**src/rtl/fetch_unit.sv**
```systemverilog
// Instruction fetch stage: credit-limited in-order requests, PC-tagged response FIFO, redirect flush.
// Optional macro FETCH_PERF_EN adds saturating perf_fetched / perf_flushed counters.
module fetch_unit #(
    parameter int unsigned     XLEN       = 32,
    parameter logic [XLEN-1:0] RESET_PC   = '0,
    parameter int unsigned     FIFO_DEPTH = 2
) (
    input  logic            clk,
    input  logic            reset,
    output logic            imem_req_valid,
    input  logic            imem_req_ready,
    output logic [XLEN-1:0] imem_req_addr,
    input  logic            imem_rsp_valid,
    input  logic [XLEN-1:0] imem_rsp_data,
    input  logic            redirect,
    input  logic [XLEN-1:0] redirect_target,
    output logic            instr_valid,
    input  logic            instr_ready,
    output logic [XLEN-1:0] Instr,
    output logic [XLEN-1:0] PC,
    output logic [XLEN-1:0] PCPlus4
`ifdef FETCH_PERF_EN
    ,
    output logic [31:0]     perf_fetched,
    output logic [31:0]     perf_flushed
`endif
);

    localparam int unsigned PW = (FIFO_DEPTH > 1) ? $clog2(FIFO_DEPTH) : 1;
    localparam int unsigned CW = $clog2(FIFO_DEPTH + 1);
    localparam int unsigned DW = 16;

    typedef enum logic [1:0] {StBoot, StFetch, StStall} state_e;

    state_e          state_q, state_d;
    logic [XLEN-1:0] fetch_pc_q, fetch_pc_d;
    logic [CW-1:0]   outstanding_q, outstanding_d;
    logic [CW-1:0]   occ_q, occ_d;
    logic [DW-1:0]   drop_q, drop_d;
    logic [PW-1:0]   rd_ptr_q, rd_ptr_d, wr_ptr_q, wr_ptr_d;
    logic [PW-1:0]   tag_rd_q, tag_rd_d, tag_wr_q, tag_wr_d;

    logic [XLEN-1:0] fifo_instr [FIFO_DEPTH];
    logic [XLEN-1:0] fifo_pc    [FIFO_DEPTH];
    logic [XLEN-1:0] tag_mem    [FIFO_DEPTH];

    logic redir, req_fire, rsp_push, rsp_drop, pop, credit_free;
    logic unused_target_lsbs;

    assign unused_target_lsbs = ^redirect_target[1:0];

    assign redir    = redirect && (state_q != StBoot);
    assign req_fire = imem_req_valid && imem_req_ready;
    assign pop      = instr_valid && instr_ready;
    // A response seen in the redirect cycle belongs to the wrong path.
    assign rsp_drop = imem_rsp_valid && ((drop_q != '0) || redir);
    assign rsp_push = imem_rsp_valid && (drop_q == '0) && !redir;

    assign outstanding_d = redir ? '0 : outstanding_q + CW'(req_fire) - CW'(rsp_push);
    assign occ_d         = redir ? '0 : occ_q + CW'(rsp_push) - CW'(pop);
    assign drop_d        = drop_q + (redir ? DW'(outstanding_q) + DW'(req_fire) : '0)
                           - DW'(rsp_drop);
    assign rd_ptr_d      = redir ? '0 : rd_ptr_q + PW'(pop);
    assign wr_ptr_d      = redir ? '0 : wr_ptr_q + PW'(rsp_push);
    assign tag_rd_d      = redir ? '0 : tag_rd_q + PW'(rsp_push);
    assign tag_wr_d      = redir ? '0 : tag_wr_q + PW'(req_fire);

    always_comb begin
        fetch_pc_d = fetch_pc_q;
        if (redir) begin
            fetch_pc_d = {redirect_target[XLEN-1:2], 2'b00};
        end else if (req_fire) begin
            fetch_pc_d = fetch_pc_q + XLEN'(4);
        end
    end

    assign credit_free = ({1'b0, occ_d} + {1'b0, outstanding_d}) < (CW + 1)'(FIFO_DEPTH);

    always_ff @(posedge clk or negedge reset) begin
        if (!reset) begin
            state_q <= StBoot;
        end else begin
            state_q <= state_d;
        end
    end

    always_comb begin
        state_d = state_q;
        unique case (state_q)
            StBoot:           state_d = StFetch;
            StFetch, StStall: state_d = credit_free ? StFetch : StStall;
            default:          state_d = StBoot;
        endcase
    end

    always_comb begin
        imem_req_valid = (state_q == StFetch);
        imem_req_addr  = fetch_pc_q;
    end

    always_ff @(posedge clk or negedge reset) begin
        if (!reset) begin
            fetch_pc_q    <= RESET_PC;
            outstanding_q <= '0;
            occ_q         <= '0;
            drop_q        <= '0;
            rd_ptr_q      <= '0;
            wr_ptr_q      <= '0;
            tag_rd_q      <= '0;
            tag_wr_q      <= '0;
        end else begin
            fetch_pc_q    <= fetch_pc_d;
            outstanding_q <= outstanding_d;
            occ_q         <= occ_d;
            drop_q        <= drop_d;
            rd_ptr_q      <= rd_ptr_d;
            wr_ptr_q      <= wr_ptr_d;
            tag_rd_q      <= tag_rd_d;
            tag_wr_q      <= tag_wr_d;
        end
    end

    always_ff @(posedge clk) begin
        if (rsp_push) begin
            fifo_instr[wr_ptr_q] <= imem_rsp_data;
            fifo_pc[wr_ptr_q]    <= tag_mem[tag_rd_q];
        end
        if (req_fire && !redir) begin
            tag_mem[tag_wr_q] <= fetch_pc_q;
        end
    end

    assign instr_valid = (occ_q != '0);
    assign Instr       = instr_valid ? fifo_instr[rd_ptr_q] : '0;
    assign PC          = instr_valid ? fifo_pc[rd_ptr_q] : '0;
    assign PCPlus4     = instr_valid ? fifo_pc[rd_ptr_q] + XLEN'(4) : '0;

`ifdef FETCH_PERF_EN
    logic [31:0] flushed_inc;
    logic [32:0] fetched_sum, flushed_sum;

    assign flushed_inc = (redir ? 32'(occ_q) - 32'(pop) : 32'd0) + 32'(rsp_drop);
    assign fetched_sum = {1'b0, perf_fetched} + 33'(pop);
    assign flushed_sum = {1'b0, perf_flushed} + {1'b0, flushed_inc};

    always_ff @(posedge clk or negedge reset) begin
        if (!reset) begin
            perf_fetched <= '0;
            perf_flushed <= '0;
        end else begin
            perf_fetched <= fetched_sum[32] ? '1 : fetched_sum[31:0];
            perf_flushed <= flushed_sum[32] ? '1 : flushed_sum[31:0];
        end
    end
`endif

endmodule

```
**config.mk**
```make
export PLATFORM = ihp-sg13g2
export DESIGN_NAME = fetch_unit
export DESIGN_NICKNAME = d
export VERILOG_FILES = /design/src/rtl/fetch_unit.sv
export SDC_FILE = /design/constraint.sdc
export NUM_CORES = 1
export LEC_CHECK = 0
export ABC_AREA = 1
export BUFFER_PORTS_ARGS = -buffer_cell sg13g2_buf_1
export CORE_MARGIN = 22
export CORE_UTILIZATION = 47
export DETAILED_ROUTE_END_ITERATION = 7
export PLACE_DENSITY_LB_ADDON = 0.08
export SLEW_MARGIN = 30
export SYNTH_ARGS = -nofsm -noshare
export SYNTH_HDL_FRONTEND = slang
export SYNTH_SLANG_ARGS = --single-unit
```
**constraint.sdc**
```tcl
create_clock -name clk -period 6 [get_ports clk]
set_input_delay 1.2 -clock clk [delete_from_list [all_inputs] [get_ports clk]]
set_output_delay 1.2 -clock clk [all_outputs]
set_load 0.05 [all_outputs]
```
**ihp-sg13g2_excerpts/config.mk**
```make
# Excerpt of ihp-sg13g2/config.mk
# A value set with ?= is a default, which the design's own settings replace.
export DONT_USE_CELLS += \
sg13g2_lgcp_1 \
sg13g2_sighold \
sg13g2_slgcp_1 \
sg13g2_dfrbp_2
export CORE_MARGIN ?= 17.5
export PLACE_DENSITY ?= 0.65
export MIN_ROUTING_LAYER    ?= Metal2
export MAX_ROUTING_LAYER    ?= Metal5
```
**ihp-sg13g2_excerpts/tech.lef**
```lef
# Excerpt of ihp-sg13g2/lef/sg13g2_tech.lef
LAYER Metal2
  TYPE ROUTING ;
  DIRECTION VERTICAL ;
  PITCH 0.48 ;
  WIDTH 0.20 ;
END Metal2
LAYER Metal3
  TYPE ROUTING ;
  DIRECTION HORIZONTAL ;
  PITCH 0.42 ;
  WIDTH 0.20 ;
END Metal3
LAYER Metal4
  TYPE ROUTING ;
  DIRECTION VERTICAL ;
  PITCH 0.48 ;
  WIDTH 0.20 ;
END Metal4
LAYER Metal5
  TYPE ROUTING ;
  DIRECTION HORIZONTAL ;
  PITCH 0.42 ;
  WIDTH 0.20 ;
END Metal5
# Excerpt of ihp-sg13g2/lef/sg13g2_stdcell.lef
SITE CoreSite
  CLASS CORE ;
  SIZE 0.48 BY 3.78 ;
END CoreSite
```
**ihp-sg13g2_excerpts/setRC.tcl**
```tcl
# Excerpt of ihp-sg13g2/setRC.tcl
# Resistance in kohm and capacitance in pF, per um of wire. Final timing uses extracted values instead.
set_layer_rc -layer Metal2 -resistance 2.53519E-03 -capacitance 1.69121E-04
set_layer_rc -layer Metal3 -resistance 1.54329E-03 -capacitance 1.82832E-04
set_layer_rc -layer Metal4 -resistance 6.31424E-04 -capacitance 1.66454E-04
set_layer_rc -layer Metal5 -resistance 6.84051E-04 -capacitance 8.57431E-05
set_wire_rc -signal -resistance 2.07259E-03 -capacitance 1.73072E-04
set_wire_rc -clock -resistance 2.48603E-03 -capacitance 1.44812E-04
```
**ihp-sg13g2_excerpts/cells.lib**
```liberty
/* An excerpt, not the whole library; the values are those that the flow read. Cells: for some kinds
   of gate, the type with the most total area after synthesis (run 1). It also covers part of the
   worst setup path after synthesis (run 1). Delay tables are given for some arcs of that path. The
   other tables are samples, cut to their first index points. Other cells, attributes and tables are
   omitted. */
/* ihp-sg13g2/lib/sg13g2_stdcell_typ_1p20V_25C.lib */
library (sg13g2_stdcell_typ_1p20V_25C) {
  delay_model : table_lookup;
  capacitive_load_unit (1,pf);
  leakage_power_unit : "1pW";
  time_unit : "1ns";
  voltage_unit : "1V";
  nom_temperature : 25;
  nom_voltage : 1.2;
  operating_conditions (sg13g2_stdcell_typ_1p20V_25C) {
    process : 1;
    temperature : 25;
    voltage : 1.2;
  }
  lu_table_template (TIMING_DELAY_7x7ds1) {
    variable_1 : input_net_transition;
    variable_2 : total_output_net_capacitance;
  }
  power_lut_template (passive_POWER_7x1ds1) {
    variable_1 : input_transition_time;
  }
  cell (sg13g2_dfrbpq_1) {
    area : 48.9888;
    cell_leakage_power : 510.516;
    pin (Q) {
      direction : "output";
      function : "IQ";
    }
    pin (CLK) {
      direction : "input";
      capacitance : 0.00276968;
      internal_power () {
        rise_power (passive_POWER_7x1ds1) {
          index_1 ("0.0186, 0.0966, 0.174");
          values ( \
            "0.0110468, 0.0106605, 0.0106869" \
          );
        }
      }
    }
    pin (D) {
      direction : "input";
      capacitance : 0.00141962;
    }
    pin (RESET_B) {
      direction : "input";
      capacitance : 0.00508666;
    }
    ff (IQ,IQN) {
      clear : "RESET_B'";
      clocked_on : "CLK";
      next_state : "D";
    }
  }
  cell (sg13g2_mux2_1) {
    area : 18.144;
    cell_leakage_power : 246.339;
    pin (X) {
      direction : "output";
      function : "(!S*A0)+(S*A1)";
    }
    pin (A0) {
      direction : "input";
      capacitance : 0.00278055;
    }
    pin (A1) {
      direction : "input";
      capacitance : 0.00288461;
    }
    pin (S) {
      direction : "input";
      capacitance : 0.00505031;
    }
  }
  cell (sg13g2_nand2_1) {
    area : 7.2576;
    cell_leakage_power : 81.2456;
    pin (Y) {
      direction : "output";
      function : "!(A*B)";
    }
    pin (A) {
      direction : "input";
      capacitance : 0.00288593;
    }
    pin (B) {
      direction : "input";
      capacitance : 0.00297812;
    }
  }
  cell (sg13g2_nand2_2) {
    area : 10.8864;
    pin (Y) {
      direction : "output";
      function : "!(A*B)";
      timing () {
        related_pin : "A";
        timing_sense : negative_unate;
        timing_type : combinational;
        cell_fall (TIMING_DELAY_7x7ds1) {
          index_1 ("0.0186, 0.0966, 0.174, 0.3294, 0.6408, 1.263, 2.5074");
          index_2 ("0.001, 0.0468, 0.078, 0.1296, 0.216, 0.36, 0.6");
          values ( \
            "0.027759, 0.128487, 0.194985, 0.3049, 0.488909, 0.795165, 1.30555", \
            "0.0486642, 0.169885, 0.237191, 0.347275, 0.531201, 0.837848, 1.34838", \
            "0.0604594, 0.205843, 0.277278, 0.388975, 0.572965, 0.879277, 1.39052", \
            "0.0763355, 0.262417, 0.345925, 0.467489, 0.655471, 0.962134, 1.4726", \
            "0.099341, 0.346731, 0.452737, 0.598365, 0.809961, 1.12933, 1.64114", \
            "0.131764, 0.467953, 0.607116, 0.796369, 1.05556, 1.42464, 1.97195", \
            "0.178595, 0.631576, 0.82412, 1.07624, 1.41814, 1.88283, 2.53313" \
          );
        }
      }
    }
    pin (A) {
      direction : "input";
      capacitance : 0.00559162;
    }
    pin (B) {
      direction : "input";
      capacitance : 0.00571313;
    }
  }
  cell (sg13g2_nor3_2) {
    area : 16.3296;
    pin (Y) {
      direction : "output";
      function : "!(A+B+C)";
      timing () {
        related_pin : "C";
        timing_sense : negative_unate;
        timing_type : combinational;
        cell_rise (TIMING_DELAY_7x7ds1) {
          index_1 ("0.0186, 0.0966, 0.174, 0.3294, 0.6408, 1.263, 2.5074");
          index_2 ("0.001, 0.0468, 0.078, 0.1296, 0.216, 0.36, 0.6");
          values ( \
            "0.0462979, 0.253526, 0.390759, 0.617562, 0.997037, 1.62928, 2.68308", \
            "0.0695274, 0.282839, 0.420789, 0.648393, 1.02916, 1.66096, 2.71514", \
            "0.0837911, 0.313448, 0.451341, 0.678827, 1.05892, 1.69223, 2.74592", \
            "0.103388, 0.372808, 0.514885, 0.74282, 1.1224, 1.75539, 2.80949", \
            "0.131708, 0.469908, 0.631673, 0.872589, 1.25616, 1.88833, 2.94145", \
            "0.171893, 0.606864, 0.806901, 1.08925, 1.50625, 2.1514, 3.20189", \
            "0.229713, 0.794729, 1.05377, 1.40776, 1.91268, 2.63493, 3.73142" \
          );
        }
      }
    }
    pin (A) {
      direction : "input";
      capacitance : 0.00575969;
    }
    pin (B) {
      direction : "input";
      capacitance : 0.0057518;
    }
    pin (C) {
      direction : "input";
      capacitance : 0.00557185;
    }
  }
  cell (sg13g2_o21ai_1) {
    area : 9.072;
    cell_leakage_power : 126.64;
    pin (Y) {
      direction : "output";
      function : "!((A1+A2)*B1)";
    }
    pin (A1) {
      direction : "input";
      capacitance : 0.00337155;
    }
    pin (A2) {
      direction : "input";
      capacitance : 0.0033406;
    }
    pin (B1) {
      direction : "input";
      capacitance : 0.00320963;
    }
  }
}
```
# ---- Use of the excerpt's cells after synthesis (run 1)
# cell n total_area_um2
set synth_cell_usage {}
lappend synth_cell_usage {dfrbpq_1 240 11757.3}
lappend synth_cell_usage {o21ai_1 226 2050.3}
lappend synth_cell_usage {nand2_1 249 1807.1}
lappend synth_cell_usage {mux2_1 73 1324.5}
lappend synth_cell_usage {nor3_2 10 163.3}
lappend synth_cell_usage {nand2_2 8 87.1}
lappend synth_cell_usage {{types not in the excerpt (20)} 603 4827.0}
lappend synth_cell_usage {{all cells} 1409 22016.6}

# ---- Cell delays on the worst setup path before layout (run 1)
# OpenSTA, ideal clock, no wires.
dict set report synth_path_start {
  kind {register to output}
  launch_clk_at_ns 0.0000
}
# cell pins edge_in_out in_slew_ns output_load_pF cell_delay_ns
set synth_path_arcs {}
lappend synth_path_arcs {dfrbpq_1 {CLK to Q} {rise to rise} 0.0000 0.0231 0.2115}
lappend synth_path_arcs {buf_8 {A to X} {rise to rise} 0.1018 0.0332 0.1082}
lappend synth_path_arcs {nand2_2 {A to Y} {rise to fall} 0.0335 0.0055 0.0420}
lappend synth_path_arcs {nand2_2 {B to Y} {fall to rise} 0.0317 0.0086 0.0401}
lappend synth_path_arcs {nand2_2 {A to Y} {rise to fall} 0.0332 0.0111 0.0546}
lappend synth_path_arcs {nor3_2 {C to Y} {fall to rise} 0.0472 0.0120 0.1051}
lappend synth_path_arcs {nand4_1 {A to Y} {rise to fall} 0.1153 0.0136 0.1948}
lappend synth_path_arcs {nor3_2 {C to Y} {fall to rise} 0.1917 0.0120 0.1422}
lappend synth_path_arcs {nand4_1 {A to Y} {rise to fall} 0.1333 0.0136 0.2010}
lappend synth_path_arcs {nor3_2 {C to Y} {fall to rise} 0.1928 0.0120 0.1424}
lappend synth_path_arcs {nand4_1 {A to Y} {rise to fall} 0.1334 0.0136 0.2010}
lappend synth_path_arcs {nor3_2 {C to Y} {fall to rise} 0.1928 0.0095 0.1294}
lappend synth_path_arcs {nand3_1 {A to Y} {rise to fall} 0.1191 0.0133 0.1581}
lappend synth_path_arcs {nor3_2 {C to Y} {fall to rise} 0.1426 0.0254 0.1970}
lappend synth_path_arcs {nand2_2 {A to Y} {rise to fall} 0.2032 0.0060 0.0802}
lappend synth_path_arcs {o21ai_1 {A2 to Y} {fall to rise} 0.0599 0.0500 0.4184}
dict set report synth_capture {
  t_arrival_ns 2.4260
  required_time_ns 4.8000
  path_slack_ns 2.3740
}

==> flow_summary.toml, run 1 <==
[routing]
wire_length_reported_by_the_detailed_router_mm = 41.36
avgViaCountPerCell = 5.232
num_vias = 9653
route.antenna.remaining_nets = 0
drt_pass1_iterations = 4
post_drt_wl_per_cell_um = 22.42
initialDrtViolationCount = 385
post-route-drc-count = 0

[critical_path]
r2r_slack_ns = 3.11
most_repeated_library_cell_on_the_critical_path = "buf_1"
crit_path_max_incr_delay_ns = 0.35
crit-reg2reg-capture = "imem_req_addr[29]"
timing.critical_path.arrival_ns = 3.58
critical_path.endpoint = "PCPlus4[28]"
worst_setup_path_start_kind = "register"
worstPathCellList = "buf_1, buf_1, buf_1, buf_1, nand2_1, o21ai_1, inv_1, nor3_2, nand4_1, nor3_2, nand4_1, nor3_2, nand3_1, nor3_2, nand4_1, nand2_1, buf_1"
regToRegStartpoint = "imem_req_addr[3]"
startpoint = "rd_ptr_q"
critPathKind = "register to primary output"
critPathCaptureType = "primary output"
r2r.worst_path.cells = 16
critical_path_peak_fanout = 8
cp_slowest_cell = "nor3_2"
worst_ep_required_time_ns = 4.80

[sta]
post-route-period-util_pct = 79.62
grt_setup_unrepaired = "false"
final_max_slew_viol_count = 0
max_clock_freq_mhz = 209.3
worst_pin_slew_ns = 0.4531
setup_tns_ns = 0
report.final.hold_viol_count = 0
worst_clock_skew_ns = 0.006669
finalHoldWorstSlack_ns = 0.2855
timing.max_slew.rel_slack_pct = 81.93
layout_min_cycle_time_ns = 4.777
max_fanout_violation_count = 0
report.final.setup_viol = 0

[grt]
grt_pass1_vias = 10280
global_route_wire_length_before_repair_mm = 65.11
pin_count_of_the_biggest_net_entering_global_routing = 9
antenna_found_initial = 0
grt_util_all_layers_pct = 8.006
global_route.overflow_total = 0

[die]
num_io_pins = 200
die-area_um2 = 67830
chipWidth_um = 260.4
fp-row-count = 57
fp.dieH_um = 260.4
fp.coreArea_um2 = 46540
well_tap_count = 0
starting_density_pct = 47.31

[logic_synthesis]
synthDistinctLibCells = 26
synth_top_flop_cell = "dfrbpq_1"
mappedNetlistArea_um2 = 22020
number_of_register_bits_inferred_by_synthesis = 240
avgSynthCellArea_um2 = 15.63
postSynthCellCount = 1409
synth.yosys.warnings = 1
synth-seq-area-share_pct = 53.40
synth_largest_type_area_fraction_pct = 53.40
yosysMostFrequentCell = "nand2_1"
synth_top_cell_by_area = "dfrbpq_1"
ys_top_cells_by_count = "249 x nand2_1, 240 x dfrbpq_1, 226 x o21ai_1"
most_area_consuming_cells_after_synthesis = "dfrbpq_1 53%, o21ai_1 9.3%, nand2_1 8.2%"

[finish]
area_growth_syn_to_layout_pct = 20.49
final_nets = 1915
layout.cell_area.non_filler_um2 = 26530
fraction_of_layout_instances_using_a_drive_strength_above_1_pct = 3.252
insertedDiodeCount = 0

[clock_network]
path_clk_slew_ns = 0.02
htree_num_levels = 3
cts_setup_buffers = 0
clkLatencyLatePin_ns = 0.30
ctsLongestPathBuffers = 3
post_cts_resize_count = 0
tritoncts = "done"
clkSinkCount = 240
cts_made_buffers = 39
cts_root_buf = "buf_8"
holdBufCountCts = 0

[placed_design]
dp.final_hpwl_mm = 33.00
place.gp.congestion = 0.5649
port_buffers = 191
place_area_um2 = 24860

[hold_path]
worst_hold_path_type = "register to register"

[power_and_ir_drop]
leakage_nw = 1379
vdd_drop_max_mv = 4.294
power_density_nw_per_um2 = 229.1

[outcome]
result_of_the_run = "finished clean"

[job]
cap_viol_max_count = 0
[where the power goes]
part           internal (mW)  switching, mW
clock network          0.884          0.467
logic                  0.538           1.39
registers               2.63          0.175
total                   4.05           2.03
[metal layers]
metal	track usage (%)	vias up	wire length (um)
Metal5	0	-	0
Metal4	0	0	241
Metal3	14.83	54	21390
Metal2	17.37	4174	19720
Metal1	-	5425	-
[layout make-up]
| type | instances | area [um2] |
|---|---|---|
| Clock buffer | 41 | 1664 |
| Fill cell | 2576 | 20010 |
| Inverter | 179 | 979.8 |
| Multi-Input combinational cell | 902 | 8622 |
| Sequential cell | 240 | 11760 |
| Tie cell | 190 | 1379 |
| Timing Repair Buffer | 293 | 2126 |
[how the worst min path moves through the flow]
stage	to	slack (ns)	depth (start not counted)	startpoint
6_report	tag_mem[0][26]	0.29	2	tag_mem[0][26]
5_1_grt	tag_mem[1][6]	0.30	2	tag_mem[1][6]
4_1_cts	tag_mem[0][26]	0.29	2	tag_mem[0][26]
3_5_place_dp	tag_mem[0][26]	0.28	2	tag_mem[0][26]
3_3_place_gp	tag_mem[1][17]	0.28	2	tag_mem[1][17]
2_1_floorplan	tag_mem[0][10]	0.27	2	tag_mem[0][10]
[state kept, by name, summed over array words and instances, names as in the netlist]
name,count
fifo_instr,64
fifo_pc,60
tag_mem,60
imem_req_addr,30
drop_q,16
occ_q,2
outstanding_q,2
state_q,2
rd_ptr_q,1
tag_rd_q,1
tag_wr_q,1
wr_ptr_q,1
[cell families (layout without fill, tap and decap cells)]
| family | count (synthesis) | after routing | share of synthesized area (%) |
|---|---|---|---|
| compound gates | 319 | 319 | 13.38 |
| mux | 73 | 73 | 6.016 |
| buf+inv | 265 | 513 | 7.376 |
| flops | 240 | 240 | 53.40 |
| other cells | 2 | 190 | 0.06593 |
| simple gates | 464 | 464 | 16.73 |
| xor+xnor | 46 | 46 | 3.033 |
[critical path, delay by kind of cell, from the launching register on]
kind	cells	cell delay [ns]
AO/OA/AOI/OAI	1	0.06
AND/OR/NAND/NOR	10	1.89
flip-flops	1	0.27
buffers and inverters	6	1.05
[layout by cell type (no fill, tap or decap)]
master,count
o21ai_1,226
nand2_2,8
inv_1,178
nor4_1,1
nand2b_1,5
a22oi_1,29
nor3_1,17
nor2b_1,11
and2_1,17
nor2_1,103
nand4_1,9
xor2_1,15
nand2_1,249
tiehi,184
nand3_1,32
dfrbpq_1,240
buf_1,293
buf_16,32
xnor2_1,31
nor3_2,10
inv_4,1
nand3b_1,2
buf_8,9
a21oi_1,64
tielo,6
mux2_1,73
[metrics by stage]
step                cells  utilization (%)  setup slack [ns]  power, mW
finish               1845            57.00             1.223      6.079
global route         1845            57.00            0.7747      6.388
CTS                  1845            57.00             1.131      6.129
detailed placement   1804            53.43             1.469      4.762
global placement     1804            53.43             1.550      4.740
floorplan            1597                -             2.374      4.244
No activity file was read; power rests on OpenSTA's default activity.
==> run 2, diff against run 1 <==
clock period = 4.8 ns   (was 6 ns; I/O delays follow)
==> flow_summary.toml, run 2 (synthesis results as in run 1) <==
[outcome]
result_of_the_run = "finished clean"

[grt]
antenna_found_initial = 0
pin_count_of_the_biggest_net_entering_global_routing = 9
global_route.overflow_total = 0
grt_util_all_layers_pct = 7.929
global_route_wire_length_before_repair_mm = 64.69
grt_pass1_vias = 10440

[clock_network]
ctsLongestPathBuffers = 3
cts_root_buf = "buf_8"
cts_made_buffers = 39
clkSinkCount = 240
tritoncts = "done"
path_clk_slew_ns = 0.02
htree_num_levels = 3
clkLatencyLatePin_ns = 0.29
holdBufCountCts = 0

[critical_path]
startpoint = "rd_ptr_q"
timing.critical_path.arrival_ns = 3.32
regToRegStartpoint = "imem_req_addr[3]"
critical_path_peak_fanout = 8
r2r_slack_ns = 1.94
worst_setup_path_start_kind = "register"
r2r.worst_path.cells = 16
worst_ep_required_time_ns = 3.84
critPathKind = "register to primary output"
critPathCaptureType = "primary output"

[routing]
avgViaCountPerCell = 5.263
wire_length_reported_by_the_detailed_router_mm = 41.36
route.antenna.remaining_nets = 0
routed-wl-metal4_um = 200
drt_pass1_iterations = 4
post-route-drc-count = 0
detail_route.wirelength.metal2_mm = 19.65
num_vias = 9758
wl_metal3_mm = 21.50
initialDrtViolationCount = 363
post_drt_wl_per_cell_um = 22.31

[sta]
post-route-period-util_pct = 89.16
worst_clock_skew_ns = 0.005209
report.final.hold_viol_count = 0
timing.max_slew.rel_slack_pct = 82.27
worst_pin_slew_ns = 0.4446
max_fanout_violation_count = 0
report.final.setup_viol = 0
setup_tns_ns = 0
worst_slack_setup_final_ns = 0.5205
final_max_slew_viol_count = 0
layout_min_cycle_time_ns = 4.279
max_clock_freq_mhz = 233.7
finalHoldWorstSlack_ns = 0.2863
grt_setup_unrepaired = "false"

[finish]
area_growth_syn_to_layout_pct = 20.89
final_cell_mix = "300 x buf_1, 249 x nand2_1, 240 x dfrbpq_1, 226 x o21ai_1, 184 x tiehi"
finish.cell_count_without_fillers = 1854
reg.largest.list = "fifo_instr x64, fifo_pc x60, tag_mem x60"
fraction_of_layout_instances_using_a_drive_strength_above_1_pct = 3.344
most_frequent_standard_cell_in_the_layout_excluding_fill_and_tap_cells = "buf_1"
fillerInstances = 2587
final_nets = 1924
multiInputGateArea_um2 = 8622
top_register = "fifo_instr"
insertedDiodeCount = 0
regArea_um2 = 11760
number_of_flip_flops_in_the_largest_register = 64

[die]
fp.dieH_um = 260.4
fp-row-count = 57
num_io_pins = 200
fp.coreArea_um2 = 46540
well_tap_count = 0
die-area_um2 = 67830
starting_density_pct = 47.31
chipWidth_um = 260.4

[job]
cap_viol_max_count = 0

[power_and_ir_drop]
vdd_drop_max_mv = 3.983
leakage_nw = 1371
power_density_nw_per_um2 = 285.6

[hold_path]
worstHoldPathCells = 2
worst_hold_path_type = "register to register"
hold_path_startpoint = "tag_mem[0][17]"

[placed_design]
dp.final_hpwl_mm = 33.29
port_buffers = 191
dp_worst_setup_slack_ns = 0.6559
place.gp.congestion = 0.5651
dp.cells = 1811
-- run 2: cell types whose count changed in the layout (fill, tap and decap cells not counted) --
cell   delta
buf_1     +7
buf_4     +1
buf_8     +1
-- run 2: repair_timing --
action,CTS,global route
setup buffers,0,2
gates resized for setup,0,0
endpoints found under the setup margin,0,3
-- run 2: layer usage --
metal	up-vias	global-route usage, %	part of all wire (%)
Metal2	4244	16.88	48
Metal1	5445	-	-
Metal3	63	14.95	52
Metal4	6	0	0.48
Metal5	-	0	0.019
-- run 2: worst paths after layout --
kind,endpoint
max,PCPlus4[28]
min in group asynchronous,drop_q[6]
min reg2reg,tag_mem[0][17]
max in group asynchronous,imem_req_addr[20]
max reg2reg,imem_req_addr[29]
min,tag_mem[0][17]
-- run 2: metrics by stage --
step           utilization, %  total power [mW]  cell area, um2
2_1_floorplan               -             5.306           23380
3_3_place_gp            53.54             5.925           24920
3_5_place_dp            53.54             5.956           24920
4_1_cts                 57.11             7.658           26580
5_1_grt                 57.19             7.982           26620
6_report                57.19             7.601           26620
-- run 2: layout make-up --
class,instances,area share (%)
flip-flops and latches,240,44.17
inverters,179,3.681
repair buffers,302,8.323
clock buffers,41,6.251
multi-input cells,902,32.39
tie cells,190,5.181
-- run 2: worst max-delay path, stage by stage, from the launching register on --
cell and delay [ns]:
dfrbpq_1 0.27, buf_1 0.22, nand2_1 0.10, nand2_2 0.07, nand2_2 0.07, nor3_2 0.12, nand4_1 0.22, nor3_2 0.19
nand4_1 0.27, nor3_2 0.18, nand4_1 0.26, nor3_2 0.17, nand3_1 0.20, inv_1 0.13, nand3_1 0.10, buf_4 0.11
o21ai_1 0.08, nand2_1 0.07, buf_1 0.19
-- run 2: where the power goes --
part | switching, mW | internal (mW)
logic | 1.74 | 0.675
registers | 0.216 | 3.28
clock network | 0.580 | 1.10
total | 2.54 | 5.06
==> run 3, diff against run 2 <==
PLACE_DENSITY = 0.76   (was not set)
PLACE_DENSITY_LB_ADDON = not set   (was 0.08)
==> flow_summary.toml, run 3 (synthesis results as in run 1) <==
[outcome]
result_of_the_run = "finished clean"

[grt]
global_route.overflow_total = 0
global_route_wire_length_before_repair_mm = 67.35
pin_count_of_the_biggest_net_entering_global_routing = 9
grt_util_all_layers_pct = 8.228
grt_pass1_vias = 10410
antenna_found_initial = 0

[power_and_ir_drop]
p_comb_share_pct = 32.0
power_density_nw_per_um2 = 286.6
clkPwrFrac_pct = 22.1
switching_component_of_the_power_mw = 2.560
vdd_drop_max_mv = 5.646
power.share.switching_pct = 33.58
power.internal_mw = 5.062
power_frac_seq_pct = 45.9
leakage_nw = 1391

[critical_path]
crit-reg2reg-capture = "imem_req_addr[29]"
critPathCaptureType = "primary output"
r2r_slack_ns = 1.92
worst_setup_path_start_kind = "register"
worst_ep_required_time_ns = 3.84
regToRegStartpoint = "imem_req_addr[2]"
critical_path_peak_fanout = 7
timing.critical_path.arrival_ns = 3.40
r2r.worst_path.cells = 16
critPathKind = "register to primary output"

[placed_design]
place.gp.congestion = 0.5819
dp.cells = 1811
port_buffers = 191
dp.final_hpwl_mm = 34.46
place_area_um2 = 24920

[clock_network]
holdBufCountCts = 0
path_clk_slew_ns = 0.02
tritoncts = "done"
htree_num_levels = 3
clkLatencyLatePin_ns = 0.29
cts_root_buf = "buf_8"
ctsLongestPathBuffers = 3
clkSinkCount = 240
cts_made_buffers = 39

[hold_path]
worstHoldPathCells = 2
hold_path_startpoint = "tag_mem[0][14]"
worst_hold_path_type = "register to register"
worst_hold_end = "tag_mem[0][14]"

[routing]
initialDrtViolationCount = 450
wire_length_reported_by_the_detailed_router_mm = 42.81
num_vias = 9956
route.antenna.remaining_nets = 0
avgViaCountPerCell = 5.367
drt_pass1_iterations = 5
post-route-drc-count = 0
post_drt_wl_per_cell_um = 23.08

[finish]
layout.cell_area.non_filler_um2 = 26600
insertedDiodeCount = 0
finish.cell_count_without_fillers = 1855
area_growth_syn_to_layout_pct = 20.82
multiInputGateArea_um2 = 8622
fraction_of_layout_instances_using_a_drive_strength_above_1_pct = 3.235
top_register = "fifo_instr"
regArea_um2 = 11760
reg.largest.list = "fifo_instr x64, fifo_pc x60, tag_mem x60"
final_nets = 1925
final_cell_mix = "303 x buf_1, 249 x nand2_1, 240 x dfrbpq_1, 226 x o21ai_1, 184 x tiehi"
number_of_flip_flops_in_the_largest_register = 64
most_frequent_standard_cell_in_the_layout_excluding_fill_and_tap_cells = "buf_1"
fillerInstances = 2486

[die]
chipWidth_um = 260.4
fp.dieH_um = 260.4
fp.coreArea_um2 = 46540
starting_density_pct = 47.31
num_io_pins = 200
fp-row-count = 57
well_tap_count = 0
die-area_um2 = 67830

[sta]
max_clock_freq_mhz = 229.6
report.final.hold_viol_count = 0
layout_min_cycle_time_ns = 4.356
worst_pin_slew_ns = 0.3689
post-route-period-util_pct = 90.74
timing.max_slew.rel_slack_pct = 85.29
report.final.setup_viol = 0
setup_tns_ns = 0
worst_clock_skew_ns = 0.008687
max_fanout_violation_count = 0
grt_setup_unrepaired = "false"
finalHoldWorstSlack_ns = 0.2858
final_max_slew_viol_count = 0

[job]
cap_viol_max_count = 0
-- run 3: changes by cell type in the layout (fill, tap and decap cells not counted), sizes merged --
cell / change
buf: +1
-- run 3: layout make-up --
type | count | area share, %
Sequential cell | 240 | 44.20
Multi-Input combinational cell | 902 | 32.41
Timing Repair Buffer | 303 | 8.267
Clock buffer | 41 | 6.255
Tie cell | 190 | 5.184
Inverter | 179 | 3.683
-- run 3: worst max-delay path: stages, from the launching register on --
cell	delay [ns]
dfrbpq_1	0.22
buf_1	0.19
buf_1	0.15
buf_1	0.14
nand2_1	0.07
o21ai_1	0.11
nand4_1	0.13
buf_1	0.12
nor3_2	0.13
nand4_1	0.23
nor3_2	0.18
nand4_1	0.26
nor3_2	0.17
nand3_1	0.19
inv_1	0.13
nand3_1	0.25
o21ai_1	0.15
nand2_1	0.08
buf_1	0.19
-- run 3: through the flow --
stage | worst slack, ns | power, mW | utilization [%]
after global routing | 0.03657 | 7.996 | 57.16
after global placement | 0.7199 | 5.913 | 53.54
final | 0.4443 | 7.624 | 57.16
after CTS | 0.2871 | 7.668 | 57.11
after detailed placement | 0.6268 | 5.976 | 53.54
after floorplan | 1.414 | 5.306 | -
-- run 3: power by group through the flow --
stage / combinational, mW / sequential [mW] / clock, mW
finish: 2.44 / 3.50 / 1.68
global route: 2.68 / 3.54 / 1.77
CTS: 2.46 / 3.50 / 1.70
detailed placement: 2.45 / 3.52 / 0
global placement: 2.41 / 3.51 / 0
floorplan: 1.66 / 3.65 / 0
-- run 3: timing repair --
action | 4_1_cts | 5_1_grt
setup buffers | 0 | 3
endpoints found under the hold margin | 0 | 0
endpoints found under the setup margin | 0 | 5
resized for setup | 0 | 0
-- run 3: layer usage --
layer	vias to the layer above	global-route usage, %	wire, um
Metal1	5456	-	-
Metal2	4409	19.36	22130
Metal3	91	14.07	20230
Metal4	0	0	454
Metal5	-	0	0
-- run 3: how the worst max path moves through the flow --
stage | end | cells after the start | startpoint | slack, ns
2_1_floorplan | PCPlus4[30] | 15 | rd_ptr_q | 1.41
3_3_place_gp | PCPlus4[31] | 16 | rd_ptr_q | 0.72
3_5_place_dp | PCPlus4[29] | 16 | rd_ptr_q | 0.63
4_1_cts | PCPlus4[29] | 16 | rd_ptr_q | 0.29
5_1_grt | PCPlus4[28] | 18 | rd_ptr_q | 0.04
6_report | PCPlus4[29] | 18 | rd_ptr_q | 0.44
